### src/rtl/pipe_stage_skid.sv
// pipe_stage_skid: pipeline stage register with valid/ready handshake,
// a two-entry skid buffer (main + skid), synchronous flush and a
// saturating bubble counter. in_ready is decoded purely from state, so
// there is no combinational path from out_ready to in_ready.
module pipe_stage_skid #(
    parameter int               PC_W      = 8,
    parameter int               INSTR_W   = 20,
    parameter logic [INSTR_W-1:0] NOP_INSTR = '0,
    parameter int               CNT_W     = 8
) (
    input  logic               clk,
    input  logic               rstn,
    input  logic               in_valid,
    output logic               in_ready,
    input  logic [PC_W-1:0]    pc_in,
    input  logic [INSTR_W-1:0] instr_in,
    output logic               out_valid,
    input  logic               out_ready,
    output logic [PC_W-1:0]    pc_out,
    output logic [INSTR_W-1:0] instr_out,
    input  logic               flush,
    output logic [1:0]         occupancy,
    input  logic               bub_clr,
    output logic [CNT_W-1:0]   bubble_cnt
);

    // Occupancy encoding doubles as the state encoding.
    typedef enum logic [1:0] {
        EMPTY = 2'd0,
        ONE   = 2'd1,
        FULL  = 2'd2
    } state_t;

    localparam logic [CNT_W-1:0] CNT_MAX = {CNT_W{1'b1}};
    localparam logic [CNT_W-1:0] CNT_ONE = {{(CNT_W-1){1'b0}}, 1'b1};

    state_t             state_reg, state_next;
    logic [PC_W-1:0]    main_pc_reg, main_pc_next;
    logic [INSTR_W-1:0] main_instr_reg, main_instr_next;
    logic [PC_W-1:0]    skid_pc_reg, skid_pc_next;
    logic [INSTR_W-1:0] skid_instr_reg, skid_instr_next;
    logic [CNT_W-1:0]   bubble_cnt_reg, bubble_cnt_next;

    logic accept;
    logic pop;

    // Handshake status decoded from the registered state only.
    always_comb begin
        in_ready  = (state_reg != FULL);
        out_valid = (state_reg != EMPTY);
        occupancy = state_reg;
        pc_out    = main_pc_reg;
        instr_out = main_instr_reg;
        bubble_cnt = bubble_cnt_reg;
        accept    = in_valid & in_ready;
        pop       = out_valid & out_ready;
    end

    // Next-state and datapath selection; flush overrides everything.
    always_comb begin
        state_next      = state_reg;
        main_pc_next    = main_pc_reg;
        main_instr_next = main_instr_reg;
        skid_pc_next    = skid_pc_reg;
        skid_instr_next = skid_instr_reg;
        if (flush) begin
            // Any beat offered this cycle is dropped on purpose.
            state_next      = EMPTY;
            main_pc_next    = '0;
            main_instr_next = NOP_INSTR;
            skid_pc_next    = '0;
            skid_instr_next = '0;
        end else begin
            case (state_reg)
                EMPTY: begin
                    if (accept) begin
                        state_next      = ONE;
                        main_pc_next    = pc_in;
                        main_instr_next = instr_in;
                    end
                end
                ONE: begin
                    if (accept && pop) begin
                        main_pc_next    = pc_in;
                        main_instr_next = instr_in;
                    end else if (accept) begin
                        state_next      = FULL;
                        skid_pc_next    = pc_in;
                        skid_instr_next = instr_in;
                    end else if (pop) begin
                        // Outputs keep their last value; out_valid qualifies them.
                        state_next = EMPTY;
                    end
                end
                FULL: begin
                    if (pop) begin
                        state_next      = ONE;
                        main_pc_next    = skid_pc_reg;
                        main_instr_next = skid_instr_reg;
                    end
                end
                default: begin
                    state_next = EMPTY;
                end
            endcase
        end
    end

    // Bubble counter: clear wins, otherwise saturating count of starved cycles.
    always_comb begin
        bubble_cnt_next = bubble_cnt_reg;
        if (bub_clr) begin
            bubble_cnt_next = '0;
        end else if (out_ready && !out_valid && !flush && bubble_cnt_reg != CNT_MAX) begin
            bubble_cnt_next = bubble_cnt_reg + CNT_ONE;
        end
    end

    // State register with asynchronous reset.
    always_ff @(posedge clk or negedge rstn) begin
        if (!rstn) begin
            state_reg <= EMPTY;
        end else begin
            state_reg <= state_next;
        end
    end

    // Main and skid data registers.
    always_ff @(posedge clk or negedge rstn) begin
        if (!rstn) begin
            main_pc_reg    <= '0;
            main_instr_reg <= NOP_INSTR;
            skid_pc_reg    <= '0;
            skid_instr_reg <= '0;
        end else begin
            main_pc_reg    <= main_pc_next;
            main_instr_reg <= main_instr_next;
            skid_pc_reg    <= skid_pc_next;
            skid_instr_reg <= skid_instr_next;
        end
    end

    // Bubble counter register.
    always_ff @(posedge clk or negedge rstn) begin
        if (!rstn) begin
            bubble_cnt_reg <= '0;
        end else begin
            bubble_cnt_reg <= bubble_cnt_next;
        end
    end

endmodule

### config.mk
export PLATFORM = asap7
export DESIGN_NAME = pipe_stage_skid
export DESIGN_NICKNAME = d
export VERILOG_FILES = /design/src/rtl/pipe_stage_skid.sv
export SDC_FILE = /design/constraint.sdc
export NUM_CORES = 1
export LEC_CHECK = 0
export ABC_AREA = 1
export BUFFER_PORTS_ARGS = -buffer_cell BUFx2_ASAP7_75t_R
export CORE_AREA = 1 1 10.8 11
export CORNER = TC
export CTS_CLUSTER_DIAMETER = 10
export DETAILED_ROUTE_END_ITERATION = 7
export DIE_AREA = 0 0 11.8 12
export GPL_TIMING_DRIVEN = 0
export PLACE_DENSITY = 0.89
export SYNTH_ARGS = -nofsm -noshare
export SYNTH_HDL_FRONTEND = slang
export SYNTH_SLANG_ARGS = --single-unit
### constraint.sdc
# times in ps, capacitances in fF
create_clock -name clk -period 420 [get_ports clk]
set_input_delay 42 -clock clk [delete_from_list [all_inputs] [get_ports clk]]
set_output_delay 42 -clock clk [all_outputs]
set_load 1 [all_outputs]
==> load_flow_metrics.sql <==
INSERT INTO impl_metrics (metric_group, metric, value, unit) VALUES
('worst_setup_path', 'worst-setup-path-type', 'reg2out', ''),
('sta', 'hold_viol_final', '0', ''),
('grt', 'first_global_vias', '3649', ''),
('placed_design', 'post-place-cells', '565', ''),
('sta', 'period_share', '75.5', '%'),
('sta', 'top_achievable_clock_speed', '3.15', 'GHz'),
('yosys', 'synth_comb_area_leader', 'compound AO/OA/AOI/OAI gates', ''),
('drt', 'wirelength', '1.05', 'mm'),
('worst_setup_path', 'worstPathRequired', '378', 'ps'),
('yosys', 'yosys_warnings', '1', ''),
('sta', 'timing.slew.headroom', '61.2', '%'),
('worst_setup_path', 'endpoint_kind', 'primary output', ''),
('yosys', 'synthDistinctLibCells', '23', ''),
('power_and_ir_drop', 'peak_supply_drop', '1.94', 'mV'),
('drt', 'first_iter_violations', '74', ''),
('power_and_ir_drop', 'clockPowerShare', '29.1', '%'),
('power_and_ir_drop', 'leakage', '42.4', 'nW'),
('sta', 'finalHoldWorstSlack', '5.92', 'ps'),
('yosys', 'synth_seq_cells', '66', ''),
('worst_setup_path', 'reg2reg_from', 'occupancy[1]$_DFFE_PN0P_', ''),
('yosys', 'synth_compound_area_share', '29.4', '%'),
('yosys', 'postSynthAreaPerCell', '0.145', 'um^2'),
('clock_tree', 'cts_inserted_buffers', '9', ''),
('layout', 'regArea', '25.0', 'um^2'),
('die', 'chipWidth', '11.8', 'um'),
('layout', 'nNetsFinal', '571', ''),
('grt', 'groute.usage.overall', '9.25', '%'),
('power_and_ir_drop', 'total_switching_power', '149', 'uW'),
('placed_design', 'io_buffers', '72', ''),
('power_and_ir_drop', 'seq_power_share', '41.2', '%'),
('layout', 'area_growth', '28.2', '%'),
('clock_tree', 'clk_pin_slew_worst_paths', '37', 'ps'),
('hold_path', 'hp-class', 'in2reg', ''),
('flow_run', 'timing.max_cap.violations', '0', ''),
('sta', 'unrepaired_setup_endpoints_after_global_routing', 'no', ''),
('clock_tree', 'clock_path_buffers', '2', ''),
('worst_setup_path', 'crit_path_max_fanout', '10', ''),
('worst_setup_path', 'startpoint_type', 'register', ''),
('yosys', 'postSynthCellCount', '356', ''),
('yosys', 'fraction_of_synthesized_cell_area_in_xor_and_xnor_cells', '0.932', '%'),
('layout', 'multiInputGateArea', '21.3', 'um^2'),
('grt', 'pin_count_of_the_biggest_net_entering_global_routing', '67', ''),
('power_and_ir_drop', 'logic_pwr_share', '29.7', '%'),
('sta', 'setup_tns', '0', 'ps'),
('clock_tree', 'post-cts-setup-buffer-count', '0', ''),
('sta', 'post-route-min-period', '317', 'ps'),
('layout', 'insertedDiodeCount', '0', ''),
('yosys', 'synth_seq_area_share', '48.5', '%'),
('die', 'die_area', '142', 'um^2'),
('sta', 'final-max-slew-violation-count', '0', ''),
('layout', 'drive_gt1_share', '33.8', '%'),
('clock_tree', 'cts_num_sinks', '66', ''),
('grt', 'total_congestion_overflow', '0', ''),
('sta', 'tightestPinTransition', '124', 'ps'),
('drt', 'drt_pass1_iterations', '3', ''),
('placed_design', 'dp_hpwl', '747', 'um'),
('power_and_ir_drop', 'p_int', '253', 'uW'),
('placed_design', 'place_ws', '153', 'ps'),
('clock_tree', 'cts_max_level', '3', ''),
('sta', 'fin_skew', '5.93', 'ps'),
('drt', 'detail_route.vias_per_cell', '6.22', ''),
('grt', 'first_pass_grt_wire_length', '1.70', 'mm'),
('drt', 'number_of_vias_in_the_routed_layout', '3818', ''),
('die', 'area_of_the_placeable_core', '95.0', 'um^2'),
('sta', 'post-route-worst-setup-slack', '103', 'ps'),
('die', 'start_util', '54.3', '%'),
('die', 'die_y', '12', 'um'),
('power_and_ir_drop', 'finalPower', '402', 'uW'),
('die', 'ios', '74', ''),
('outcome', 'outcome', 'complete, no violations', ''),
('drt', 'ant_nets', '0', '');
-- metrics by stage --
step                      instance area [um^2]  util, %
final                                     66.2     69.6
after global routing                      66.2     69.6
after CTS                                 65.4     68.8
after detailed placement                  61.8     65.0
after global placement                    61.8     65.0
after floorplan                           54.4        -
-- layout by cell type, fill, tap and decap left out, drive strengths merged --
master / count
AOI21: 38
AND3: 4
XNOR2: 1
AND2: 1
AO22: 28
OA21: 28
OAI21: 34
TIEHI: 66
NOR2: 10
NAND3: 4
XOR2: 2
AO32: 1
DFFASRHQN: 66
NAND2: 40
INV: 81
OA211: 1
BUF: 137
-- layout make-up --
cell class,count,area share [%]
clock buffer,11,1.56
timing repair buffer,105,12.3
clock inverter,5,0.661
tap,72,3.17
sequential,66,37.8
tie,66,4.36
buffer,21,2.71
multi-input combinational,192,32.2
inverter,76,5.16
-- cells in the mapped netlist --
master	number	area (um^2)
XNOR2x2_ASAP7_75t_R	1	0.160
NOR2x1_ASAP7_75t_R	7	0.612
AOI21x1_ASAP7_75t_R	38	4.43
XOR2x2_ASAP7_75t_R	2	0.321
NOR2x2_ASAP7_75t_R	3	0.437
AND3x1_ASAP7_75t_R	4	0.350
INVx3_ASAP7_75t_R	2	0.146
NAND2x1_ASAP7_75t_R	39	3.41
OAI21x1_ASAP7_75t_R	34	3.97
AO22x1_ASAP7_75t_R	28	3.67
BUFx3_ASAP7_75t_R	3	0.262
TIEHIx1_ASAP7_75t_R	1	0.0437
NAND2x2_ASAP7_75t_R	1	0.146
BUFx6f_ASAP7_75t_R	3	0.437
OA21x2_ASAP7_75t_R	28	2.86
INVx1_ASAP7_75t_R	72	3.15
NAND3x1_ASAP7_75t_R	4	0.642
DFFASRHQNx1_ASAP7_75t_R	66	25.0
AO32x1_ASAP7_75t_R	1	0.117
OA211x2_ASAP7_75t_R	1	0.117
INVx2_ASAP7_75t_R	2	0.117
BUFx2_ASAP7_75t_R	15	1.09
AND2x2_ASAP7_75t_R	1	0.0875
-- worst paths after layout --
kind	endpoint	depth (start not counted)
min in group asynchronous	bubble_cnt[7]$_DFFE_PN0P_	3
setup / recovery	in_ready	4
max in group asynchronous	instr_out[14]$_DFFE_PN0P_	3
hold reg to reg	bubble_cnt[7]$_DFFE_PN0P_	1
hold / removal	bubble_cnt[3]$_DFFE_PN0P_	3
setup reg to reg	instr_out[3]$_DFFE_PN0P_	8
-- repair_timing --
action	in CTS	in global routing
hold buffers	29	2
hold endpoints to repair	30	9
endpoints found under the setup margin	0	0
gates resized for setup	0	0
-- critical path, stage by stage (launching register included) --
cell and delay, ps:
DFFASRHQNx1_ASAP7_75t_R 90, NOR2x1_ASAP7_75t_R 36, BUFx2_ASAP7_75t_R 46, INVx1_ASAP7_75t_R 15, BUFx2_ASAP7_75t_R 21
-- power groups by stage --
stage | sequential [mW] | clock [mW] | combinational, mW
2_1_floorplan | 0.168 | 0 | 0.0753
3_3_place_gp | 0.170 | 0 | 0.111
3_5_place_dp | 0.170 | 0 | 0.112
4_1_cts | 0.166 | 0.118 | 0.117
5_1_grt | 0.167 | 0.124 | 0.126
6_report | 0.166 | 0.117 | 0.119
-- routing by layer --
metal	routed length [um]	GRT usage, %	part of all wire, %
M2	346	20.2	33
M3	524	18.3	50
M4	129	3.95	12
M5	45	3.25	4.3
M6	0	0	0
M7	0	0	0
-- kinds of logic after synthesis --
logic type	Yosys count
AOI/OAI and AO/OA	130
xor gates and xnor gates	3
buffers and inverters	97
DFF	66
other	1
and+or+nand+nor	59
Note: power is estimated with default switching activity, not from simulation.
